===== config.mk =====
export PLATFORM = asap7
export DESIGN_NAME = elevator_motion_ctrl
export DESIGN_NICKNAME = d
export VERILOG_FILES = /design/src/rtl/elevator_motion_ctrl.sv
export SDC_FILE = /design/constraint.sdc
export NUM_CORES = 1
export LEC_CHECK = 0
export ABC_CLOCK_PERIOD_IN_PS = 1320
export BUFFER_PORTS_ARGS = -buffer_cell BUFx2_ASAP7_75t_R
export CELL_PAD_IN_SITES_DETAIL_PLACEMENT = 0
export CELL_PAD_IN_SITES_GLOBAL_PLACEMENT = 1
export CORE_MARGIN = 1
export CORE_UTILIZATION = 50
export CORNER = WC
export DETAILED_ROUTE_END_ITERATION = 10
export GPL_TIMING_DRIVEN = 0
export PLACE_DENSITY = 0.87
export REMOVE_ABC_BUFFERS = 1
export SLEW_MARGIN = 15
export SYNTH_ARGS = -nofsm -noshare
export SYNTH_HDL_FRONTEND = slang
export SYNTH_SLANG_ARGS = --single-unit

===== constraint.sdc =====
# times in ps, capacitances in fF
create_clock -name iCLK -period 1320 [get_ports iCLK]
set_input_delay 330 -clock iCLK [delete_from_list [all_inputs] [get_ports iCLK]]
set_output_delay 330 -clock iCLK [all_outputs]
set_load 1 [all_outputs]

===== src/rtl/elevator_motion_ctrl.sv =====
// Car motion controller: latches floor calls, runs SCAN up/down travel with a door dwell,
// and publishes movement state, current floor and a refresh strobe for the LCD status page.
module elevator_motion_ctrl #(
    parameter int N_FLOORS    = 4,
    parameter int FLOOR_TICKS = 50_000_000,
    parameter int DOOR_TICKS  = 100_000_000,
    localparam int FW = $clog2(N_FLOORS)
) (
    input  logic                iCLK,
    input  logic                iRST_N,
    input  logic [N_FLOORS-1:0] iCALL,
    output logic [1:0]          oMOVE,
    output logic [FW-1:0]       oFLOOR,
    output logic                oDOOR_OPEN,
    output logic [N_FLOORS-1:0] oPENDING,
    output logic                oUPDATE
);
    localparam int TW = $clog2(FLOOR_TICKS);
    localparam int DW = (DOOR_TICKS > 1) ? $clog2(DOOR_TICKS) : 1;
    localparam logic [TW-1:0] TRAVEL_LAST = TW'(FLOOR_TICKS - 1);
    localparam logic [DW-1:0] DOOR_LAST   = DW'(DOOR_TICKS - 1);

    localparam logic [2:0] S_IDLE   = 3'd0;
    localparam logic [2:0] S_UP     = 3'd1;
    localparam logic [2:0] S_DOWN   = 3'd2;
    localparam logic [2:0] S_ARRIVE = 3'd3;
    localparam logic [2:0] S_DOOR   = 3'd4;

    localparam logic [1:0] MV_STOP = 2'd0;
    localparam logic [1:0] MV_UP   = 2'd1;
    localparam logic [1:0] MV_DOWN = 2'd2;

    logic [2:0]          state, stateNext, decision;
    logic                lastDirUp, lastDirNext, startup;
    logic [TW-1:0]       travelCnt, travelNext;
    logic [DW-1:0]       doorCnt, doorCntNext;
    logic [1:0]          moveNext;
    logic [FW-1:0]       floorNext;
    logic                doorNext;
    logic [N_FLOORS-1:0] floorHot, aboveVec, belowVec, callIn, clr, pendingNext;
    logic                above, below, hereCall, herePending, applyDecision;

    generate
        for (genvar gi = 0; gi < N_FLOORS; gi++) begin : gFloor
            assign floorHot[gi] = (oFLOOR == FW'(gi));
            assign aboveVec[gi] = oPENDING[gi] && (FW'(gi) > oFLOOR);
            assign belowVec[gi] = oPENDING[gi] && (FW'(gi) < oFLOOR);
        end
    endgenerate

    assign above       = |aboveVec;
    assign below       = |belowVec;
    assign herePending = |(oPENDING & floorHot);
    assign hereCall    = |(iCALL & floorHot);

    // A call for the floor whose door is already open just holds the door; it is never latched.
    assign callIn      = (state == S_DOOR) ? (iCALL & ~floorHot) : iCALL;
    assign pendingNext = (oPENDING | callIn) & ~clr;

    // SCAN: keep the last direction while targets remain ahead, otherwise reverse.
    always_comb begin
        decision = S_IDLE;
        if (herePending)
            decision = S_DOOR;
        else if (lastDirUp) begin
            if (above)      decision = S_UP;
            else if (below) decision = S_DOWN;
        end else begin
            if (below)      decision = S_DOWN;
            else if (above) decision = S_UP;
        end
    end

    always_comb begin
        stateNext     = state;
        moveNext      = oMOVE;
        floorNext     = oFLOOR;
        doorNext      = oDOOR_OPEN;
        travelNext    = travelCnt;
        doorCntNext   = doorCnt;
        lastDirNext   = lastDirUp;
        clr           = '0;
        applyDecision = 1'b0;

        case (state)
            S_IDLE, S_ARRIVE: applyDecision = 1'b1;
            S_UP, S_DOWN: begin
                if (travelCnt == TRAVEL_LAST) begin
                    floorNext  = (state == S_UP) ? oFLOOR + 1'b1 : oFLOOR - 1'b1;
                    travelNext = '0;
                    stateNext  = S_ARRIVE;
                end else begin
                    travelNext = travelCnt + 1'b1;
                end
            end
            S_DOOR: begin
                if (hereCall)
                    doorCntNext = '0;
                else if (doorCnt == DOOR_LAST)
                    applyDecision = 1'b1;
                else
                    doorCntNext = doorCnt + 1'b1;
            end
            default: stateNext = S_IDLE;
        endcase

        if (applyDecision) begin
            stateNext = decision;
            case (decision)
                S_DOOR: begin
                    moveNext    = MV_STOP;
                    doorNext    = 1'b1;
                    doorCntNext = '0;
                    clr         = floorHot;
                end
                S_UP: begin
                    moveNext    = MV_UP;
                    doorNext    = 1'b0;
                    travelNext  = '0;
                    lastDirNext = 1'b1;
                end
                S_DOWN: begin
                    moveNext    = MV_DOWN;
                    doorNext    = 1'b0;
                    travelNext  = '0;
                    lastDirNext = 1'b0;
                end
                default: begin
                    moveNext = MV_STOP;
                    doorNext = 1'b0;
                end
            endcase
        end
    end

    always_ff @(posedge iCLK or negedge iRST_N) begin
        if (!iRST_N) begin
            state      <= S_IDLE;
            lastDirUp  <= 1'b1;
            travelCnt  <= '0;
            doorCnt    <= '0;
            startup    <= 1'b1;
            oMOVE      <= MV_STOP;
            oFLOOR     <= '0;
            oDOOR_OPEN <= 1'b0;
            oPENDING   <= '0;
            oUPDATE    <= 1'b0;
        end else begin
            state      <= stateNext;
            lastDirUp  <= lastDirNext;
            travelCnt  <= travelNext;
            doorCnt    <= doorCntNext;
            startup    <= 1'b0;
            oMOVE      <= moveNext;
            oFLOOR     <= floorNext;
            oDOOR_OPEN <= doorNext;
            oPENDING   <= pendingNext;
            // Door-only changes deliberately do not request a redraw.
            oUPDATE    <= startup | (moveNext != oMOVE) | (floorNext != oFLOOR);
        end
    end
endmodule


# After elaboration in Yosys (flattened, before gate mapping)
# Cells that the tools add are included.
# W data, S select, Z words.
# totals
ff_bits,68
# op_classes
add_sub_neg,4
n_lt_le_gt_ge,6
n_eq_ne,16
mux,31
bitwise,9
n_reduce_logical,19
# op_table
cell,count
$mux W27,5
$mux W26,4
$add A27 B1 Y27 const B,1
$eq A27 B27 Y1 const B,1
$add A26 B1 Y26 const B,1
$eq A26 B26 Y1 const B,1
$and A4 B4 Y4,4
$mux W2,7
$mux W3,4
$mux W4,3
$eq A3 B2 Y1 const B,3
$reduce_or A3 Y1,3
$not A4 Y4,2
$reduce_or A4 Y1,2
$eq A3 B1 Y1 const B,2
$eq A3 B3 Y1 const B,2
$logic_and A1 B1 Y1,6
$pmux W3 S2,1
$reduce_or A2 Y1,3
$eq A2 B2 Y1 const B,2
$gt A2 B2 Y1 const A,2
$lt A1 B2 Y1 const A,2
$mux W1,4
$ne A2 B2 Y1,2
other kinds (15),18

# Logic depth before layout (Yosys ltp)
# Gate-level depths: netlist of the first run.
# logic_depth
word_depth,13
mapped_depth,10

# Worst setup path before layout of the first run
# Ideal clock, no wire load.
# synth_path
kind,input to register
start,input port iCALL[1]
end,register doorCnt[24]
setup_ps,35.6
t_arrival_ps,680.4
slack_ps,604.0
stages,7
path_buffers,1
path_cell_list,NAND2x1 -> OA211x2 -> OAI21x1 -> OAI21x1 -> NAND2x2 -> BUFx2 -> AND3x1
# synth_via
elab_chain_cells,6
# synth_lines
item,line_no,text
start: declaration,11,"input logic [N_FLOORS-1:0] iCALL,"
$and A4 B4 Y4 (*),54,assign hereCall = |(iCALL & floorHot);
$reduce_or A4 Y1 (*),54,
$mux W27,97,if (hereCall)
$mux W27,85,case (state)
$mux W27,109,case (decision)
$mux W27 (*),107,if (applyDecision) begin
via doorCntNext[24],36,"logic [DW-1:0] doorCnt, doorCntNext;"
end signal: assignment,152,doorCnt <= doorCntNext;
end: declaration,36,
# Mark *: on every way through the listed nets, which the timed path passes. The rest lies on a longest branch.
# A chain may end at the register's enable or synchronous reset.

# Worst setup path after layout of the first run
# layout_path
start,input port iCALL[1]
end,register travelCnt[13]
# layout_via
elab_chain_cells,5
# layout_lines
item,line_no,text
$and A4 B4 Y4,54,
$reduce_or A4 Y1,54,
$mux W1,97,
$pmux W1 S2,85,
$mux W26,107,
via travelNext[13],35,"logic [TW-1:0] travelCnt, travelNext;"
end signal: assignment,151,travelCnt <= travelNext;
end: declaration,35,
# The timed path passes the listed nets, and every way through them passes these cells.

==> metrics.yaml, run 1 <==
wl_per_cell_um: 1.81
power_switching_share_pct: 28.7
path_buf_inv: 6
r2r_cells: 11
cts_tree: "done"
max_freq_ghz: 1.30
crit_family: "compound AO/OA/AOI/OAI gates"
cp_cell_sequence: "BUFx2 -> NAND2x1 -> OA211x2 -> OAI21x1 -> BUFx6f -> BUFx6f -> OA21x2 -> AO21x1 -> BUFx4f -> BUFx6f -> BUFx6f -> AND4x1"
drc: 0
final_cell_mix: "DFFASRHQNx1 (68), TIEHIx1 (68), INVx1 (39), AND3x1 (28), AO21x1 (26)"
clkSinkCount: 68
vias_per_cell: 7.23
path_class: "in -> reg"
yosysSeqAreaShare_pct: 42.8
final_nets: 509
powerDensity_mw_per_mm2: 1140
pwr-share-seq_pct: 40.9
yosysWarnings: 1
synth-async-reset-ratio_pct: 100
initial_utilization_pct: 51.2
path_depth: 12
h-tree-depth: 3
peakVddDrop_v: 0.000549
finalCritPeriodShare_pct: 58.3
ctsRootBufferMaster: "BUFx4"
ys_types: 36
clk_transition_reported_paths_ps: 34
power_frac_comb_pct: 12.0
fin_setup_tns_ps: 0
std_cell_rows: 40
numCtsBuffers: 9
worst_pin_slew_ps: 231
die_area_um2: 168
wl_m3_um: 529
p_clk_share_pct: 47.0
endpoint: "travelCnt[13]"
core_area_um2: 118
clock_skew_ps: 6.36
holdCritPathClass: "reg -> reg"
cp_common_cell: "BUFx6f"
grt_pass1_vias: 3909
gr-total-overflow: 0
ios: 16
ys_ff_latch: 68
wl_m2_um: 418
grt_pass1_wl_um: 1800
syn_to_final_growth_pct: 12.8
diodes: 0
internal-power_mw: 0.0546
hold_viol: 0
fin_util_pct: 57.7
hold_path_depth: 1
die_w_um: 13.0
dieHeight_um: 13.0
p_leak_nw: 767
end_kind: "register"
status: "completed"
fin_crit_ps: 769
ys.flop_type: "DFFASRHQNx1"
gp_congestion: 0.552
syn_area_um2: 60.3
cts_resized: 0
final-setup-viol-count: 0
synth_cells: 430
drt-initial-drc-count: 108
post-dp-hpwl_um: 761
finalWorstSetupSlack_ps: 551
cap_violations: 0
rrSetupSlack_ps: 610
rsz0062_at_grt: "no"
final_cell_area_um2: 68.0
post_synth.cell_area_avg_um2: 0.140
maxSlewViolCount: 0
place_ws_ps: 456
critPathArrivalTime_ps: 831
post_cts.repair.setup_buffers: 0
slew_headroom_pct: 27.7
r2r-start: "oFLOOR[0]"
cp.required_ps: 1381
reg2reg_to: "travelCnt[13]"
critPathLaunch: "iCALL[1]"
totalWireLength_um: 1070
cts_buffer_depth: 2
grt_max_degree: 31
clk_latency_ps: 92
final_layout_size_suffix_gt1_share_pct: 25.4
power.switching_mw: 0.0223
ant_nets: 0
gr-usage-all-layers_pct: 8.19
detailed_place.area_um2: 65.8
port_buffers: 15
hold_buffers: 0
worst_path_max_delay_cell: "OA211x2"
slowest_delay_ps: 72
start_kind: "primary input"
vias: 4249
drt_first_pass_iters: 4
crit_fanout: 11
dr_wl_m4_um: 101
## power groups by stage
stage	clock network (mW)	registers [mW]	logic, mW
3_5_place_dp	0	0.0327	0.00932
6_report	0.0365	0.0318	0.00934
4_1_cts	0.0370	0.0318	0.00933
2_1_floorplan	0	0.0326	0.00678
5_1_grt	0.0385	0.0318	0.00997
3_3_place_gp	0	0.0327	0.00872
## layer usage
metal | up-vias | global-route usage [%] | share of wire (%)
M3 | 238 | 16.1 | 50
M4 | 18 | 2.03 | 9.5
M2 | 2399 | 19.8 | 39
M5 | 0 | 2.30 | 1.6
M6 | 0 | 0 | 0
M7 | - | 0 | 0
M1 | 1594 | - | -
## Yosys cell counts (3+ instances only)
| cell | n | area [um^2] |
|---|---|---|
| OAI21x1 | 25 | 2.92 |
| INVx1 | 39 | 1.71 |
| OR4x1 | 17 | 1.74 |
| OA21x2 | 25 | 2.55 |
| OR5x1 | 8 | 0.933 |
| OA211x2 | 14 | 1.63 |
| AND3x1 | 28 | 2.45 |
| NAND2x1 | 20 | 1.75 |
| OR3x1 | 23 | 2.01 |
| AOI21x1 | 6 | 0.700 |
| BUFx2 | 24 | 1.75 |
| AO32x1 | 3 | 0.350 |
| BUFx3 | 6 | 0.525 |
| OR2x2 | 15 | 1.31 |
| DFFASRHQNx1 | 68 | 25.8 |
| XOR2x2 | 13 | 2.08 |
| AO21x1 | 26 | 2.27 |
| AND2x2 | 9 | 0.787 |
| NOR2x1 | 17 | 1.49 |
| XNOR2x2 | 7 | 1.12 |
| AND4x1 | 18 | 1.84 |
## registers in the layout, indices dropped and copies added, names as in the netlist
| name | flops |
|---|---|
| doorCnt | 27 |
| travelCnt | 26 |
| oPENDING | 4 |
| state | 3 |
| oFLOOR | 2 |
| oMOVE | 2 |
| lastDirUp | 1 |
| oDOOR_OPEN | 1 |
| oUPDATE | 1 |
| startup | 1 |
## metrics by stage
step | instances | power [mW] | hold WS [ps]
finish | 588 | 0.0776 | 85.0
global route | 588 | 0.0802 | 89.0
CTS | 586 | 0.0781 | 84.3
detailed placement | 570 | 0.0420 | 84.4
global placement | 561 | 0.0414 | 82.6
floorplan | 466 | 0.0393 | 79.9
## worst min-delay path by stage
stage	endpoint	startpoint	slack, ps
2_1_floorplan	oMOVE[0]	oMOVE[0]	80
3_3_place_gp	oMOVE[0]	oMOVE[0]	83
3_5_place_dp	oDOOR_OPEN	oDOOR_OPEN	84
4_1_cts	oDOOR_OPEN	oDOOR_OPEN	84
5_1_grt	oDOOR_OPEN	oDOOR_OPEN	89
6_report	oDOOR_OPEN	oDOOR_OPEN	85
## kinds of logic (layout without fill, tap and decap cells)
logic type / Yosys count / after routing / synth area share [%]
buffers and inverters: 70 / 81 / 6.85
other: 2 / 69 / 0.145
XOR/XNOR: 20 / 20 / 5.32
AND/OR/NAND/NOR: 160 / 160 / 25.0
AO/OA/AOI/OAI: 110 / 110 / 20.0
flip-flops: 68 / 68 / 42.8
## area by class of cell
class / instances / area (um^2)
timing repair buffer: 26 / 2.99
fill: 638 / 49.8
clock inverter: 2 / 0.160
inverter: 39 / 1.71
sequential: 68 / 25.8
clock buffer: 14 / 1.75
multi-input combinational: 290 / 30.3
tap: 80 / 2.33
tie: 69 / 3.02
Power figures use the tool's default switching activity.
==> inputs of run 2 (changes only) <==
ABC_CLOCK_PERIOD_IN_PS = 724   (was 1320)
clock period = 724 ps   (was 1320 ps; I/O delays follow)
==> run 2 against run 1 <==
Net effect:
- setup slack got worse by 510 ps
- global-route usage stayed put
- register-to-register slack worse by 570 ps
- sequential power rose by 82%
- largest cell class unchanged
- critical path type is now reg -> reg
==> metrics.yaml, run 2 (synthesis gave the netlist of run 1 again) <==
status: "completed"
h-tree-depth: 3  # unchanged
p_leak_nw: 774  # +0.96%
die_w_um: 13.0  # unchanged
dp_cells: 570  # unchanged
grt_max_degree: 31  # unchanged
rsz0062_at_grt: "no"
worst_path_max_delay_cell: "DFFASRHQNx1"
gp_congestion: 0.552  # unchanged
end_kind: "register"
peakVddDrop_v: 0.000999  # +82%
vias: 4278  # +0.68%
hold_path_depth: 1  # unchanged
gr-usage-all-layers_pct: 8.19  # unchanged
drc: 0  # unchanged
critPathLaunch: "doorCnt[15]"
fin_util_pct: 58.1  # +0.35 points
ios: 16  # unchanged
wl_m2_um: 418  # unchanged
diodes: 0  # unchanged
detailed_place.area_um2: 65.8  # unchanged
vias_per_cell: 7.20  # -0.33%
path_class: "reg -> reg"
cp.required_ps: 809  # -572 ps
place_ws_ps: -38.6  # -495 ps
final_nets: 515  # +1.2%
grt_pass1_vias: 3909  # unchanged
hold_buffers: 0  # unchanged
final_cells: 594  # +1.0%
cts_buffer_depth: 2  # unchanged
drt_first_pass_iters: 4  # unchanged
grt_pass1_wl_um: 1800  # unchanged
critPathArrivalTime_ps: 771  # -59 ps
cts_tree: "done"
dieHeight_um: 13.0  # unchanged
rrSetupSlack_ps: 38  # -572 ps
ant_nets: 0  # unchanged
wl_per_cell_um: 1.81  # about the same
top_regs: "doorCnt x27, travelCnt x26, oPENDING x4"
worst_pin_slew_ps: 181  # -50.0 ps
fin_crit_ps: 686
maxSlewViolCount: 0  # unchanged
slew_headroom_pct: 43.3  # +16 points
initial_utilization_pct: 51.2  # unchanged
holdCritPathClass: "reg -> reg"
slowest_delay_ps: 125  # +53 ps
core_area_um2: 118  # unchanged
r2r_cells: 9  # -2
r2r-start: "doorCnt[15]"
cp_cell_sequence: "OR4x1 -> OR5x1 -> OR4x1 -> OA21x2 -> AO21x1 -> BUFx4f -> BUFx6f -> BUFx6f -> AND3x1"
final_cell_mix: "DFFASRHQNx1 (68), TIEHIx1 (68), INVx1 (39), AND3x1 (27), AO21x1 (26)"
ctsRootBufferMaster: "BUFx4"
gr-total-overflow: 0  # unchanged
cap_violations: 0  # unchanged
max_freq_ghz: 1.46
drt-initial-drc-count: 110  # +1.9%
clk_latency_ps: 91  # about the same
clock_skew_ps: 6.12  # -0.238 ps
finalCritPeriodShare_pct: 94.8
powerDensity_mw_per_mm2: 2060  # +80%
hold_viol: 0  # unchanged
holdWs_ps: 85.2  # +0.186 ps
start_kind: "register"
fin_setup_tns_ps: 0  # unchanged
crit_fanout: 13  # +2
reg2reg_to: "travelCnt[23]"
std_cell_rows: 40  # unchanged
finalWorstSetupSlack_ps: 37.7  # -513 ps
wl_m3_um: 537  # +1.5%
regMostFlops: "doorCnt"
numCtsBuffers: 9  # unchanged
final-setup-viol-count: 0  # unchanged
post-dp-hpwl_um: 761  # unchanged
totalWireLength_um: 1080  # +1.0%
largest_reg_flops: 27  # unchanged
p_total_mw: 0.141  # +81%
final_cell_area_um2: 68.4  # +0.60%
endpoint: "travelCnt[23]"
syn_to_final_growth_pct: 13.5
clk_transition_reported_paths_ps: 34  # about the same
clkSinkCount: 68  # unchanged
die_area_um2: 168  # unchanged
dr_wl_m4_um: 105  # +4.0%
final_layout_size_suffix_gt1_share_pct: 26.5  # +1.1 points
port_buffers: 15  # unchanged
[run 2: cell type report]
| cell class | count | area [um^2] |
|---|---|---|
| Clock buffer | 14 | 1.75 |
| Clock inverter | 2 | 0.160 |
| Fill cell | 641 | 49.4 |
| Inverter | 39 | 1.71 |
| Multi-Input combinational cell | 290 | 30.3 |
| Sequential cell | 68 | 25.8 |
| Tap cell | 80 | 2.33 |
| Tie cell | 69 | 3.02 |
| Timing Repair Buffer | 32 | 3.38 |
[run 2: worst max-delay path, delay by kind of cell, from the launching register on]
family	cells	cell delay, ps
and+or+nand+nor	4	313
DFF	1	125
buffers and inverters	3	107
AOI/OAI and AO/OA	2	126
[run 2: power by group]
group          internal, mW  switching [mW]  total [mW]
clock network        0.0357          0.0307      0.0665
logic               0.00737         0.00862      0.0166
registers            0.0565         0.00121      0.0578
total                0.0996          0.0405       0.141
[run 2: metal layers]
layer	vias up	GRT usage, %	part of all wire (%)
M2	2422	19.8	39
M1	1606	-	-
M7	-	0	0
M3	233	16.1	50
M4	17	2.03	9.7
M6	0	0	0
M5	0	2.30	1.6
[run 2: worst min-delay path by stage]
stage	startpoint	to	slack [ps]
2_1_floorplan	oMOVE[0]	oMOVE[0]	80
3_3_place_gp	oMOVE[0]	oMOVE[0]	83
3_5_place_dp	oDOOR_OPEN	oDOOR_OPEN	84
4_1_cts	oDOOR_OPEN	oDOOR_OPEN	84
5_1_grt	iRST_N	travelCnt[3]	86
6_report	oDOOR_OPEN	oDOOR_OPEN	85
[run 2: timing repair]
action                                  in CTS  in global routing
setup buffers                                0                  8
endpoints found under the hold margin        0                  0
gates cloned                                 0                  0
endpoints found under the setup margin      30                 23
gates resized for setup                      1                  0
pin swaps                                    0                  1
